===== config.mk =====
export PLATFORM = ihp-sg13g2
export DESIGN_NAME = ctrl_pipe_dec
export DESIGN_NICKNAME = d
export VERILOG_FILES = /design/src/rtl/ctrl_pipe_dec.sv
export SDC_FILE = /design/constraint.sdc
export NUM_CORES = 1
export LEC_CHECK = 0
export BUFFER_PORTS_ARGS = -buffer_cell sg13g2_buf_2
export CORE_MARGIN = 25
export CORE_UTILIZATION = 49
export CTS_BUF_LIST = sg13g2_buf_2 sg13g2_buf_4 sg13g2_buf_8
export CTS_CLUSTER_DIAMETER = 150
export DETAILED_ROUTE_END_ITERATION = 12
export PLACE_DENSITY = 0.82
export SLEW_MARGIN = 10
export SYNTH_ARGS = -nofsm -noshare
export SYNTH_HDL_FRONTEND = slang
export SYNTH_SLANG_ARGS = --single-unit
export TNS_END_PERCENT = 1

===== constraint.sdc =====
create_clock -name clk -period 1.1 [get_ports clk]
set_input_delay 0.165 -clock clk [delete_from_list [all_inputs] [get_ports clk]]
set_output_delay 0.165 -clock clk [all_outputs]
set_load 0.01 [all_outputs]

===== src/rtl/ctrl_pipe_dec.sv =====
// Main control decoder with registered ID/EX, EX/MEM and MEM/WB control stages
// and a multi-cycle sequencer that holds mult/div in EX for MDU_CYCLES cycles.
module ctrl_pipe_dec #(
    parameter int ALUOP_W    = 3,
    parameter int MDU_CYCLES = 4,
    parameter int MDU_CNT_W  = 3
) (
    input  logic               clk,
    input  logic               reset,
    input  logic [5:0]         op,
    input  logic [5:0]         funct,
    input  logic               stall,
    input  logic               flush,
    output logic               id_jmp,
    output logic               id_illegal,
    output logic               ex_alusrc,
    output logic [1:0]         ex_regds,
    output logic [ALUOP_W-1:0] ex_aluop,
    output logic               ex_brnch,
    output logic               ex_brnchne,
    output logic               ex_mdu,
    output logic               mem_memwr,
    output logic               wb_regwr,
    output logic [1:0]         wb_memreg,
    output logic               mdu_busy,
    output logic               mdu_stall
);

    localparam logic [5:0] OP_RTYPE = 6'b000000;
    localparam logic [5:0] OP_J     = 6'b000010;
    localparam logic [5:0] OP_JAL   = 6'b000011;
    localparam logic [5:0] OP_BEQ   = 6'b000100;
    localparam logic [5:0] OP_BNE   = 6'b000101;
    localparam logic [5:0] OP_ADDI  = 6'b001000;
    localparam logic [5:0] OP_SLTI  = 6'b001010;
    localparam logic [5:0] OP_ANDI  = 6'b001100;
    localparam logic [5:0] OP_ORI   = 6'b001101;
    localparam logic [5:0] OP_XORI  = 6'b001110;
    localparam logic [5:0] OP_LUI   = 6'b001111;
    localparam logic [5:0] OP_LW    = 6'b100011;
    localparam logic [5:0] OP_SW    = 6'b101011;
    localparam logic [5:0] FN_MULT  = 6'b011000;
    localparam logic [5:0] FN_DIV   = 6'b011010;

    localparam logic [MDU_CNT_W-1:0] CNT_LOAD = MDU_CNT_W'(MDU_CYCLES - 1);
    localparam logic [MDU_CNT_W-1:0] CNT_ONE  = MDU_CNT_W'(1);
    localparam logic [MDU_CNT_W-1:0] CNT_TWO  = MDU_CNT_W'(2);

    typedef struct packed {
        logic               regwr;
        logic [1:0]         regds;
        logic [1:0]         memreg;
        logic               memwr;
        logic               alusrc;
        logic [ALUOP_W-1:0] aluop;
        logic               brnch;
        logic               brnchne;
        logic               mdu;
    } ctrl_t;

    typedef enum logic [1:0] {
        S_IDLE = 2'd0,
        S_BUSY = 2'd1,
        S_DONE = 2'd2
    } mdu_state_t;

    ctrl_t                dec_next;
    ctrl_t                idex_reg;
    logic                 exmem_memwr_reg;
    logic                 exmem_regwr_reg;
    logic [1:0]           exmem_memreg_reg;
    logic                 memwb_regwr_reg;
    logic [1:0]           memwb_memreg_reg;
    mdu_state_t           mdu_state_reg;
    logic [MDU_CNT_W-1:0] mdu_cnt_reg;
    logic                 stall_all;

    // An illegal opcode leaves the word all-zero so it travels as a bubble.
    always_comb begin
        dec_next   = '0;
        id_jmp     = 1'b0;
        id_illegal = 1'b0;
        case (op)
            OP_RTYPE: begin
                dec_next.regwr = 1'b1;
                dec_next.regds = 2'd1;
                dec_next.aluop = ALUOP_W'(7);
                dec_next.mdu   = (funct == FN_MULT) || (funct == FN_DIV);
            end
            OP_J:   id_jmp = 1'b1;
            OP_JAL: begin
                dec_next.regwr  = 1'b1;
                dec_next.regds  = 2'd2;
                dec_next.memreg = 2'd2;
                id_jmp          = 1'b1;
            end
            OP_BEQ: begin
                dec_next.brnch = 1'b1;
                dec_next.aluop = ALUOP_W'(1);
            end
            OP_BNE: begin
                dec_next.brnchne = 1'b1;
                dec_next.aluop   = ALUOP_W'(1);
            end
            OP_ADDI, OP_SLTI, OP_ANDI, OP_ORI, OP_XORI, OP_LUI: begin
                dec_next.regwr  = 1'b1;
                dec_next.alusrc = 1'b1;
                case (op)
                    OP_SLTI: dec_next.aluop = ALUOP_W'(3);
                    OP_ANDI: dec_next.aluop = ALUOP_W'(4);
                    OP_ORI:  dec_next.aluop = ALUOP_W'(5);
                    OP_XORI: dec_next.aluop = ALUOP_W'(6);
                    OP_LUI:  dec_next.aluop = ALUOP_W'(2);
                    default: dec_next.aluop = ALUOP_W'(0);
                endcase
            end
            OP_LW: begin
                dec_next.regwr  = 1'b1;
                dec_next.alusrc = 1'b1;
                dec_next.memreg = 2'd1;
            end
            OP_SW: begin
                dec_next.memwr  = 1'b1;
                dec_next.alusrc = 1'b1;
            end
            default: id_illegal = 1'b1;
        endcase
    end

    // The sequencer only samples ex_mdu in IDLE, so the DONE cycle lets the
    // finished op leave ID/EX without restarting on it.
    assign mdu_stall = (mdu_state_reg == S_BUSY) ||
                       ((mdu_state_reg == S_IDLE) && idex_reg.mdu);
    assign mdu_busy  = (mdu_state_reg != S_IDLE);
    assign stall_all = stall || mdu_stall;

    always_ff @(posedge clk or posedge reset) begin
        if (reset) begin
            mdu_state_reg <= S_IDLE;
            mdu_cnt_reg   <= '0;
        end else begin
            case (mdu_state_reg)
                S_IDLE: begin
                    if (idex_reg.mdu) begin
                        mdu_cnt_reg   <= CNT_LOAD;
                        mdu_state_reg <= (CNT_LOAD > CNT_ONE) ? S_BUSY : S_DONE;
                    end
                end
                S_BUSY: begin
                    if (mdu_cnt_reg > CNT_ONE) begin
                        mdu_cnt_reg <= mdu_cnt_reg - CNT_ONE;
                    end
                    if (mdu_cnt_reg <= CNT_TWO) begin
                        mdu_state_reg <= S_DONE;
                    end
                end
                S_DONE: begin
                    mdu_state_reg <= S_IDLE;
                    mdu_cnt_reg   <= '0;
                end
                default: begin
                    mdu_state_reg <= S_IDLE;
                    mdu_cnt_reg   <= '0;
                end
            endcase
        end
    end

    always_ff @(posedge clk or posedge reset) begin
        if (reset) begin
            idex_reg         <= '0;
            exmem_memwr_reg  <= 1'b0;
            exmem_regwr_reg  <= 1'b0;
            exmem_memreg_reg <= 2'd0;
            memwb_regwr_reg  <= 1'b0;
            memwb_memreg_reg <= 2'd0;
        end else begin
            if (flush) begin
                idex_reg <= '0;
            end else if (!stall_all) begin
                idex_reg <= dec_next;
            end
            if (stall_all) begin
                exmem_memwr_reg  <= 1'b0;
                exmem_regwr_reg  <= 1'b0;
                exmem_memreg_reg <= 2'd0;
            end else begin
                exmem_memwr_reg  <= idex_reg.memwr;
                exmem_regwr_reg  <= idex_reg.regwr;
                exmem_memreg_reg <= idex_reg.memreg;
            end
            memwb_regwr_reg  <= exmem_regwr_reg;
            memwb_memreg_reg <= exmem_memreg_reg;
        end
    end

    assign ex_alusrc  = idex_reg.alusrc;
    assign ex_regds   = idex_reg.regds;
    assign ex_aluop   = idex_reg.aluop;
    assign ex_brnch   = idex_reg.brnch;
    assign ex_brnchne = idex_reg.brnchne;
    assign ex_mdu     = idex_reg.mdu;
    assign mem_memwr  = exmem_memwr_reg;
    assign wb_regwr   = memwb_regwr_reg;
    assign wb_memreg  = memwb_memreg_reg;

endmodule

===== ihp-sg13g2_excerpts/config.mk =====
# From ihp-sg13g2/config.mk (excerpt)
# The design's config.mk overrides what is set with ?=.
export DONT_USE_CELLS += \
sg13g2_lgcp_1 \
sg13g2_sighold \
sg13g2_slgcp_1 \
sg13g2_dfrbp_2
export CORE_MARGIN ?= 17.5
export PLACE_DENSITY ?= 0.65
export MIN_ROUTING_LAYER    ?= Metal2
export MAX_ROUTING_LAYER    ?= Metal5

===== ihp-sg13g2_excerpts/tech.lef =====
# From ihp-sg13g2/lef/sg13g2_tech.lef (excerpt)
LAYER Metal1
  TYPE ROUTING ;
  DIRECTION HORIZONTAL ;
  PITCH 0.42 ;
  WIDTH 0.16 ;
END Metal1
LAYER Metal2
  TYPE ROUTING ;
  DIRECTION VERTICAL ;
  PITCH 0.48 ;
  WIDTH 0.20 ;
END Metal2
LAYER Metal3
  TYPE ROUTING ;
  DIRECTION HORIZONTAL ;
  PITCH 0.42 ;
  WIDTH 0.20 ;
END Metal3
LAYER Metal4
  TYPE ROUTING ;
  DIRECTION VERTICAL ;
  PITCH 0.48 ;
  WIDTH 0.20 ;
END Metal4
LAYER Metal5
  TYPE ROUTING ;
  DIRECTION HORIZONTAL ;
  PITCH 0.42 ;
  WIDTH 0.20 ;
END Metal5
# From ihp-sg13g2/lef/sg13g2_stdcell.lef (excerpt)
SITE CoreSite
  CLASS CORE ;
  SIZE 0.48 BY 3.78 ;
END CoreSite

===== ihp-sg13g2_excerpts/setRC.tcl =====
# From ihp-sg13g2/setRC.tcl (excerpt)
# Resistance in kohm and capacitance in pF, per um of wire. Final timing uses extracted values instead.
set_layer_rc -layer Metal2 -resistance 2.53519E-03 -capacitance 1.69121E-04
set_layer_rc -layer Metal3 -resistance 1.54329E-03 -capacitance 1.82832E-04
set_layer_rc -layer Metal4 -resistance 6.31424E-04 -capacitance 1.66454E-04
set_layer_rc -layer Metal5 -resistance 6.84051E-04 -capacitance 8.57431E-05
set_wire_rc -signal -resistance 2.07259E-03 -capacitance 1.73072E-04
set_wire_rc -clock -resistance 2.48603E-03 -capacitance 1.44812E-04

===== ihp-sg13g2_excerpts/cells.lib =====
/* Parts of the Liberty data used for synthesis and timing (excerpt, values as in the source).
   Cells: for some kinds of gate, the type with the most total area after synthesis of run 1. It
   also covers part of the worst setup path after synthesis of run 1. Some of that path's arcs have
   their delay table, with only the index points near the path's slews and loads. Of an arc's
   conditions, only those that set its delay on the path are kept. Other cells, attributes and
   tables are omitted. */
/* ihp-sg13g2/lib/sg13g2_stdcell_typ_1p20V_25C.lib */
library (sg13g2_stdcell_typ_1p20V_25C) {
  delay_model : table_lookup;
  capacitive_load_unit (1,pf);
  leakage_power_unit : "1pW";
  time_unit : "1ns";
  voltage_unit : "1V";
  input_threshold_pct_fall : 50;
  input_threshold_pct_rise : 50;
  nom_temperature : 25;
  nom_voltage : 1.2;
  output_threshold_pct_fall : 50;
  output_threshold_pct_rise : 50;
  slew_lower_threshold_pct_fall : 20;
  slew_lower_threshold_pct_rise : 20;
  slew_upper_threshold_pct_fall : 80;
  slew_upper_threshold_pct_rise : 80;
  operating_conditions (sg13g2_stdcell_typ_1p20V_25C) {
    process : 1;
    temperature : 25;
    voltage : 1.2;
  }
  lu_table_template (TIMING_DELAY_7x7ds1) {
    variable_1 : input_net_transition;
    variable_2 : total_output_net_capacitance;
  }
  cell (sg13g2_a21o_2) {
    area : 14.5152;
    pin (X) {
      direction : "output";
      function : "((A1*A2)+B1)";
      max_capacitance : 0.6;
      timing () {
        related_pin : "A2";
        timing_sense : positive_unate;
        timing_type : combinational;
        when : "!B1";
        cell_fall (TIMING_DELAY_7x7ds1) {
          index_1 ("0.0186, 0.0966");
          index_2 ("0.001, 0.0468");
          values ( \
            "0.125686, 0.20309", \
            "0.157745, 0.235208" \
          );
        }
      }
    }
    pin (A1) {
      direction : "input";
      capacitance : 0.00289873;
      rise_capacitance : 0.00286464;
      fall_capacitance : 0.00293283;
    }
    pin (A2) {
      direction : "input";
      capacitance : 0.00289238;
      rise_capacitance : 0.00291945;
      fall_capacitance : 0.00286531;
    }
    pin (B1) {
      direction : "input";
      capacitance : 0.00274853;
      rise_capacitance : 0.00279527;
      fall_capacitance : 0.00270179;
    }
  }
  cell (sg13g2_a21oi_1) {
    area : 9.072;
    cell_leakage_power : 114.477;
    pin (Y) {
      direction : "output";
      function : "!((A1*A2)+B1)";
      max_capacitance : 0.3;
    }
    pin (A1) {
      direction : "input";
      capacitance : 0.00301392;
      rise_capacitance : 0.00298592;
      fall_capacitance : 0.00304192;
    }
    pin (A2) {
      direction : "input";
      capacitance : 0.00304949;
      rise_capacitance : 0.00309582;
      fall_capacitance : 0.00300316;
    }
    pin (B1) {
      direction : "input";
      capacitance : 0.00287829;
      rise_capacitance : 0.0029488;
      fall_capacitance : 0.00280779;
    }
  }
  cell (sg13g2_buf_16) {
    area : 45.36;
    cell_leakage_power : 1385.39;
    pin (X) {
      direction : "output";
      function : "A";
      max_capacitance : 4.8;
    }
    pin (A) {
      direction : "input";
      capacitance : 0.0170499;
      rise_capacitance : 0.0173358;
      fall_capacitance : 0.016764;
    }
  }
  cell (sg13g2_buf_4) {
    area : 14.5152;
    pin (X) {
      direction : "output";
      function : "A";
      max_capacitance : 1.2;
      timing () {
        related_pin : "A";
        timing_sense : positive_unate;
        timing_type : combinational;
        cell_fall (TIMING_DELAY_7x7ds1) {
          index_1 ("0.0186, 0.0966, 0.174");
          index_2 ("0.001, 0.0936");
          values ( \
            "0.0624446, 0.126646", \
            "0.0998451, 0.165055", \
            "0.124525, 0.191821" \
          );
        }
      }
    }
    pin (A) {
      direction : "input";
      capacitance : 0.00370215;
      rise_capacitance : 0.0038592;
      fall_capacitance : 0.00354511;
    }
  }
  cell (sg13g2_dfrbpq_1) {
    area : 48.9888;
    cell_leakage_power : 510.516;
    pin (Q) {
      direction : "output";
      function : "IQ";
      max_capacitance : 0.3;
      timing () {
        related_pin : "CLK";
        timing_sense : non_unate;
        timing_type : rising_edge;
        cell_fall (TIMING_DELAY_7x7ds1) {
          index_1 ("0.0186, 0.0966");
          index_2 ("0.001, 0.0234");
          values ( \
            "0.154285, 0.209118", \
            "0.191894, 0.246853" \
          );
        }
      }
    }
    pin (CLK) {
      direction : "input";
      capacitance : 0.00276968;
      rise_capacitance : 0.00296935;
      fall_capacitance : 0.00253673;
    }
    pin (D) {
      direction : "input";
      capacitance : 0.00141962;
      rise_capacitance : 0.00140953;
      fall_capacitance : 0.00142972;
    }
    pin (RESET_B) {
      direction : "input";
      capacitance : 0.00508666;
      rise_capacitance : 0.00509659;
      fall_capacitance : 0.00507838;
    }
    ff (IQ,IQN) {
      clear : "RESET_B'";
      clocked_on : "CLK";
      next_state : "D";
    }
  }
  cell (sg13g2_nand2_1) {
    area : 7.2576;
    cell_leakage_power : 81.2456;
    pin (Y) {
      direction : "output";
      function : "!(A*B)";
      max_capacitance : 0.3;
    }
    pin (A) {
      direction : "input";
      capacitance : 0.00288593;
      rise_capacitance : 0.00292764;
      fall_capacitance : 0.00284422;
    }
    pin (B) {
      direction : "input";
      capacitance : 0.00297812;
      rise_capacitance : 0.00309603;
      fall_capacitance : 0.0028602;
    }
  }
  cell (sg13g2_or2_1) {
    area : 9.072;
    pin (X) {
      direction : "output";
      function : "(A+B)";
      max_capacitance : 0.3;
      timing () {
        related_pin : "A";
        timing_sense : positive_unate;
        timing_type : combinational;
        cell_fall (TIMING_DELAY_7x7ds1) {
          index_1 ("0.0186, 0.0966");
          index_2 ("0.001, 0.0234, 0.039");
          values ( \
            "0.0927283, 0.157376, 0.193404", \
            "0.122088, 0.187558, 0.223618" \
          );
        }
      }
    }
    pin (A) {
      direction : "input";
      capacitance : 0.00246875;
      rise_capacitance : 0.0024593;
      fall_capacitance : 0.00247819;
    }
    pin (B) {
      direction : "input";
      capacitance : 0.00229712;
      rise_capacitance : 0.00234896;
      fall_capacitance : 0.00224527;
    }
  }
}

# ---- Cells and area after synthesis of run 1, for the excerpt's cell types
# cell_type n area_um2
set synth_cell_usage {}
lappend synth_cell_usage {dfrbpq_1 24 1175.7}
lappend synth_cell_usage {a21oi_1 17 154.2}
lappend synth_cell_usage {nand2_1 16 116.1}
lappend synth_cell_usage {buf_16 2 90.7}
lappend synth_cell_usage {buf_4 2 29.0}
lappend synth_cell_usage {or2_1 2 18.1}
lappend synth_cell_usage {a21o_2 1 14.5}
lappend synth_cell_usage {{types not in the excerpt (22)} 74 733.0}
lappend synth_cell_usage {total 138 2331.5}

# ---- Cell delays on the worst setup path before layout of run 1
# No wires, ideal clock.
dict set report synth_launch {
  path_kind {register to register}
  launch_clk_at_ns 0.0000
}
# cell_type pins edge_in_out in_slew_ns load_cap_pF arc_delay_ns out_arrival_ns
set synth_path_arcs {}
lappend synth_path_arcs {dfrbpq_1 {CLK to Q} {rise to fall} 0.0000 0.0203 0.1924 0.1924}
lappend synth_path_arcs {or2_1 {A to X} {fall to fall} 0.0697 0.0088 0.1348 0.3273}
lappend synth_path_arcs {a21o_2 {A2 to X} {fall to fall} 0.0456 0.0146 0.1597 0.4870}
lappend synth_path_arcs {buf_4 {A to X} {fall to fall} 0.0479 0.0287 0.0958 0.5828}
lappend synth_path_arcs {a221oi_1 {A2 to Y} {fall to rise} 0.0374 0.0014 0.1296 0.7124}
dict set report synth_path_end {
  arrival_time_ns 0.7124
  required_ns 0.9618
  slack_ns 0.2494
}

==> flow_metrics.tcl, run 1 <==
set metrics [dict create \
    coreArea_mm2 0.00438 \
    drive_gt1_frac 0.233 \
    final_common_cell "buf_2" \
    p_leak_nw 124 \
    ys_types 29 \
    status "completed" \
    syn_area_mm2 0.00233 \
    worstPathArrival_ns 1.07 \
    via_count 1062 \
    cts_post_setup_buffers_inserted 0 \
    dr.first_iter.drc_count 88 \
    grt_max_degree 9 \
    power_frac_clock 0.157 \
    finalSetupTns_ns 0 \
    start_kind "register" \
    num_rows 17 \
    slowest_delay_ns 0.24 \
    die_area_mm2 0.0142 \
    synth.avg_cell_area_um2 16.9 \
    yosys_warnings 1 \
    viasPerCell 6.03 \
    post_cts_resize_count 0 \
    routedWlPerCell_um 24.1 \
    drtAntennaViolNets 0 \
    critPathCaptureType "register" \
    max_freq_mhz 997 \
    clkLatencyLatePin_ns 0.19 \
    critPathKind "reg2reg" \
    p_sw_uw 261 \
    peakVddDrop_mv 4.35 \
    gr-total-overflow 0 \
    rsz0062_at_grt "no" \
    clk_pin_slew_worst_paths_ns 0.07 \
    dp_hpwl_um 3540 \
    portBuffers 31 \
    synth_top_area_share 0.504 \
    routed-wl-metal4_um 104 \
    slew_viol_final 0 \
    syn_nets 154 \
    die_h_um 119 \
    root_buffer "buf_2" \
    cp_max_fo 8 \
    slowest_stage "dfrbpq_1" \
    finalClockSkew_ns 0.00746 \
    final_cell_mix "buf_2 (37), dfrbpq_1 (24), a21oi_1 (17), nand2_1 (16), buf_1 (13)" \
    hold_viol_final 0 \
    fin_crit_ns 1.00 \
    antenna_cells 0 \
    path_cells "or2_1, a21oi_2, buf_2, nand4_1, a21oi_1" \
    power_density_mw_per_mm2 636 \
    htreeDepth 2 \
    maxCapViolCount 0 \
    tightest_slew_ns 0.226 \
    route.detailed.drc 0 \
    drtPass1Iterations 4 \
    placed_area_mm2 0.00250 \
    cp.required_ns 1.16 \
    dr_wl_metal3_um 1630 \
    n_tap_cell 0 \
    cts_hold_buf 0 \
    netlist_top_cells_area "dfrbpq_1 (50%), a21oi_1 (6.6%), nand2_1 (5.0%), buf_16 (3.9%), and2_1 (3.1%)" \
    crit_buf_inv 1 \
    fin_area_mm2 0.00254 \
    grt_pass1_wl_um 6820 \
    cts-buffers-inserted 5 \
    totalWireLength_um 4240 \
    clk_path_buf_depth 2 \
    area_delta_synth_final_pct 9.11 \
    setup_viol 0 \
    synth_cells 138 \
    clkSinkCount 24 \
    fin_nets 194 \
    ys_ff_latch 24 \
    seqPwrFrac 0.750 \
    min_path_type "in2reg" \
    metal2_length_um 2500 \
    fin_crit_sh 0.912 \
    relSlewSlack 0.910 \
    initial_utilization 0.532 \
    combPwrFrac 0.093 \
    ys_seq_area_frac 0.504 \
    track_usage 0.0430 \
    switching_share 0.161 \
    grt_pass1_vias 1109 \
    dieWidth_um 119 \
    crit_family "simple AND/OR/NAND/NOR gates" \
    io_pins 33 \
    cts_tree "done" \
    antenna_found_initial 0 \
    synth_top_area_cell "dfrbpq_1" \
    routabilityCongestion 0.500 \
    drv_fanout 0 \
    p_int_mw 1.36 \
]
[power groups by stage]
stage          sequential [mW]  clock [mW]  combinational [mW]
2_1_floorplan             1.23           0               0.115
3_3_place_gp              1.23           0               0.140
3_5_place_dp              1.23           0               0.151
4_1_cts                   1.21       0.260               0.151
5_1_grt                   1.21       0.294               0.169
6_report                  1.21       0.254               0.150
[cells in the mapped netlist]
master and count:
nor4_1 4, nor3_1 2, o21ai_1 5, buf_1 5
nor2_1 8, a21o_2 1, nand4_1 4, nand2b_1 2
nand2_1 16, or4_2 1, and3_1 1, nor2b_1 3
nand3b_1 3, dlygate4sd2_1 1, and2_1 8, xnor2_1 1
inv_1 12, buf_4 2, or3_1 1, a221oi_1 4
buf_16 2, mux2_1 1, a21oi_1 17, nor4_2 1
dfrbpq_1 24, a21oi_2 1, or2_1 2, nand3_1 4
buf_8 2
[final timing paths]
kind | startpoint | to | slack, ns | cells past startpoint
max | mdu_state_reg[0]$_DFFE_PP0P_ | ex_brnchne$_DFFE_PP0P_ | 0.1 | 5
min | flush | idex_reg[8]$_DFFE_PP0P_ | 0.11 | 2
max reg2reg | mdu_state_reg[0]$_DFFE_PP0P_ | ex_brnchne$_DFFE_PP0P_ | 0.1 | 5
min reg2reg | exmem_memreg_reg[0]$_DFF_PP0_ | wb_memreg[0]$_DFF_PP0_ | 0.20 | 0
max in group asynchronous | reset | ex_brnchne$_DFFE_PP0P_ | 0.52 | 3
min in group asynchronous | reset | mdu_cnt_reg[2]$_DFFE_PP0P_ | 0.28 | 2
[metal layers]
layer	global-route usage	share of wire	up-vias
Metal3	0.0587	0.39	27
Metal2	0.121	0.59	471
Metal4	0	0.025	0
Metal1	-	-	564
Metal5	0	0	-
[cell families after synthesis]
group                  share of synthesized area
XOR/XNOR                                 0.00623
AND/OR/NAND/NOR                            0.237
multiplexers                             0.00778
flip-flops                                 0.504
buffers and inverters                      0.121
AO/OA/AOI/OAI                              0.123
[area by class of cell]
cell class / count / area [µm²]
clock buffer: 5 / 45.4
multi-input combinational: 90 / 873
sequential: 24 / 1180
inverter: 12 / 65.3
timing repair buffer: 45 / 385
fill: 252 / 1840
[through the flow]
| step | hold slack, ns | utilization | total power, mW | setup slack [ns] | std cells |
|---|---|---|---|---|---|
| finish | 0.114 | 0.581 | 1.62 | 0.0968 | 176 |
| global route | 0.0942 | 0.581 | 1.67 | 0.0301 | 176 |
| CTS | 0.104 | 0.581 | 1.62 | 0.102 | 176 |
| detailed placement | 0.186 | 0.570 | 1.39 | 0.128 | 171 |
| global placement | 0.184 | 0.570 | 1.37 | 0.145 | 171 |
| floorplan | 0.184 | - | 1.35 | 0.249 | 138 |
Note: power is estimated with default switching activity, not from simulation.
==> inputs of run 2 (changes only) <==
--- a/config.mk
+++ b/config.mk
@@ -12,6 +12,7 @@
 export CTS_CLUSTER_DIAMETER = 150
 export DETAILED_ROUTE_END_ITERATION = 12
 export PLACE_DENSITY = 0.82
+export REMOVE_ABC_BUFFERS = 1
 export SLEW_MARGIN = 10
 export SYNTH_ARGS = -nofsm -noshare
 export SYNTH_HDL_FRONTEND = slang
==> run 2 against run 1 <==
Effect of this change:
- routed wire length shrank 1.1%
- register-to-register slack gained 0.04 ns
- total power grew 0.22%
- sequential share of layout area shrank 0.13 points
- utilization grew 0.17 points
- combinational power is essentially flat
- final area grew 0.29%
- worst setup slack gained 0.036 ns
- sequential power is essentially flat
- critical endpoint is now mdu_stall
- largest power group unchanged
==> flow_metrics.tcl, run 2 (synthesized netlist as in run 1, its figures left out) <==
set metrics [dict create \
    status "completed" \
    fillers 238 \
    power_density_mw_per_mm2 636 \
    max_freq_mhz 1030 \
    crit_path_end "mdu_stall" \
    routabilityCongestion 0.505 \
    peakVddDrop_mv 3.60 \
    initial_utilization 0.532 \
    hold-worst-slack_ns 0.114 \
    viasPerCell 6.08 \
    slew_viol_final 0 \
    clk_path_buf_depth 2 \
    cts_post_setup_buffers_inserted 0 \
    start_kind "register" \
    seqPwrFrac 0.747 \
    post_cts_resize_count 0 \
    dp_hpwl_um 3460 \
    clk_pin_slew_worst_paths_ns 0.07 \
    root_buffer "buf_2" \
    track_usage 0.0434 \
    rsz0062_at_grt "no" \
    die_h_um 119 \
    drive_gt1_frac 0.232 \
    drtAntennaViolNets 0 \
    gr-total-overflow 0 \
    fin_crit_ns 0.967 \
    critPathCaptureType "output pin" \
    routedWlPerCell_um 23.7 \
    grt_pass1_vias 1090 \
    critPathKind "reg2out" \
    antenna_found_initial 0 \
    power_frac_clock 0.161 \
    clkLatencyLatePin_ns 0.20 \
    reg2reg_slack_ns 0.13 \
    cts_tree "done" \
    fin_nets 195 \
    final_common_cell "buf_2" \
    clkSinkCount 24 \
    area_delta_synth_final_pct 9.42 \
    dr.first_iter.drc_count 111 \
    final_cell_mix "buf_2 (37), dfrbpq_1 (24), a21oi_1 (17), nand2_1 (16), buf_1 (14)" \
    finalSetupTns_ns 0 \
    placed_area_mm2 0.00251 \
    drv_fanout 0 \
    timing.rr.end "ex_brnchne$_DFFE_PP0P_" \
    die_area_mm2 0.0142 \
    min_path_type "in2reg" \
    cts-buffers-inserted 5 \
    finalClockSkew_ns 0.00987 \
    via_count 1076 \
    htreeDepth 2 \
    antenna_cells 0 \
    route.detailed.drc 0 \
    p_sw_uw 264 \
    dieWidth_um 119 \
    totalWireLength_um 4190 \
    cp_max_fo 7 \
    reg2reg_from "mdu_state_reg[0]$_DFFE_PP0P_" \
    startpoint "mdu_state_reg[0]$_DFFE_PP0P_" \
    fin_crit_sh 0.879 \
    setup_viol 0 \
    r2r_cells 5 \
    grt_pass1_wl_um 6830 \
    relSlewSlack 0.907 \
    cts_hold_buf 0 \
    combPwrFrac 0.092 \
    coreArea_mm2 0.00438 \
    drtPass1Iterations 4 \
    p_leak_nw 126 \
    fin_area_mm2 0.00255 \
    hold_viol_final 0 \
    n_tap_cell 0 \
    maxCapViolCount 0 \
    p_int_mw 1.36 \
    cp.required_ns 0.94 \
    switching_share 0.163 \
    tightest_slew_ns 0.234 \
    grt_max_degree 9 \
    io_pins 33 \
    portBuffers 31 \
    worstPathArrival_ns 0.80 \
    num_rows 17 \
]
[run 2: layer usage]
metal	wire length, µm	GRT usage	share of wire	vias up
Metal5	0	0	0	-
Metal1	-	-	-	567
Metal3	1820	0.0653	0.43	31
Metal2	2250	0.114	0.54	478
Metal4	115	0	0.027	0
[run 2: cell type report]
type	instances	area (µm²)	area share
Clock buffer	5	45.4	0.0178
Timing Repair Buffer	46	392	0.154
Sequential cell	24	1180	0.461
Inverter	12	65.3	0.0256
Multi-Input combinational cell	90	873	0.342
[run 2: worst min path at each step]
stage | startpoint | end | slack, ns | depth (start not counted)
after global routing | flush | ex_brnch$_DFFE_PP0P_ | 0.11 | 2
after detailed placement | exmem_regwr_reg$_DFF_PP0_ | wb_regwr$_DFF_PP0_ | 0.19 | 0
after floorplan | exmem_memreg_reg[0]$_DFF_PP0_ | wb_memreg[0]$_DFF_PP0_ | 0.18 | 0
final | flush | ex_brnchne$_DFFE_PP0P_ | 0.11 | 2
after global placement | exmem_memreg_reg[1]$_DFF_PP0_ | wb_memreg[1]$_DFF_PP0_ | 0.18 | 0
after CTS | flush | ex_brnchne$_DFFE_PP0P_ | 0.11 | 2
[run 2: through the flow]
stage	utilization	setup slack, ns	cells	power (mW)
global placement	0.572	0.183	172	1.37
detailed placement	0.572	0.143	172	1.38
finish	0.582	0.133	177	1.62
global route	0.582	0.0102	177	1.68
CTS	0.582	0.131	177	1.63
floorplan	-	0.234	126	1.31
[run 2: critical path, stage by stage, from the launching register on]
cell      delay, ns
dfrbpq_1       0.26
nor2_1         0.11
nor2_1         0.12
buf_2          0.12
[run 2: power groups by stage]
stage          combinational [mW]  sequential (mW)  clock [mW]
6_report                    0.149             1.21       0.260
5_1_grt                     0.165             1.21       0.309
3_5_place_dp                0.148             1.23           0
4_1_cts                     0.149             1.21       0.265
2_1_floorplan              0.0786             1.23           0
3_3_place_gp                0.141             1.23           0
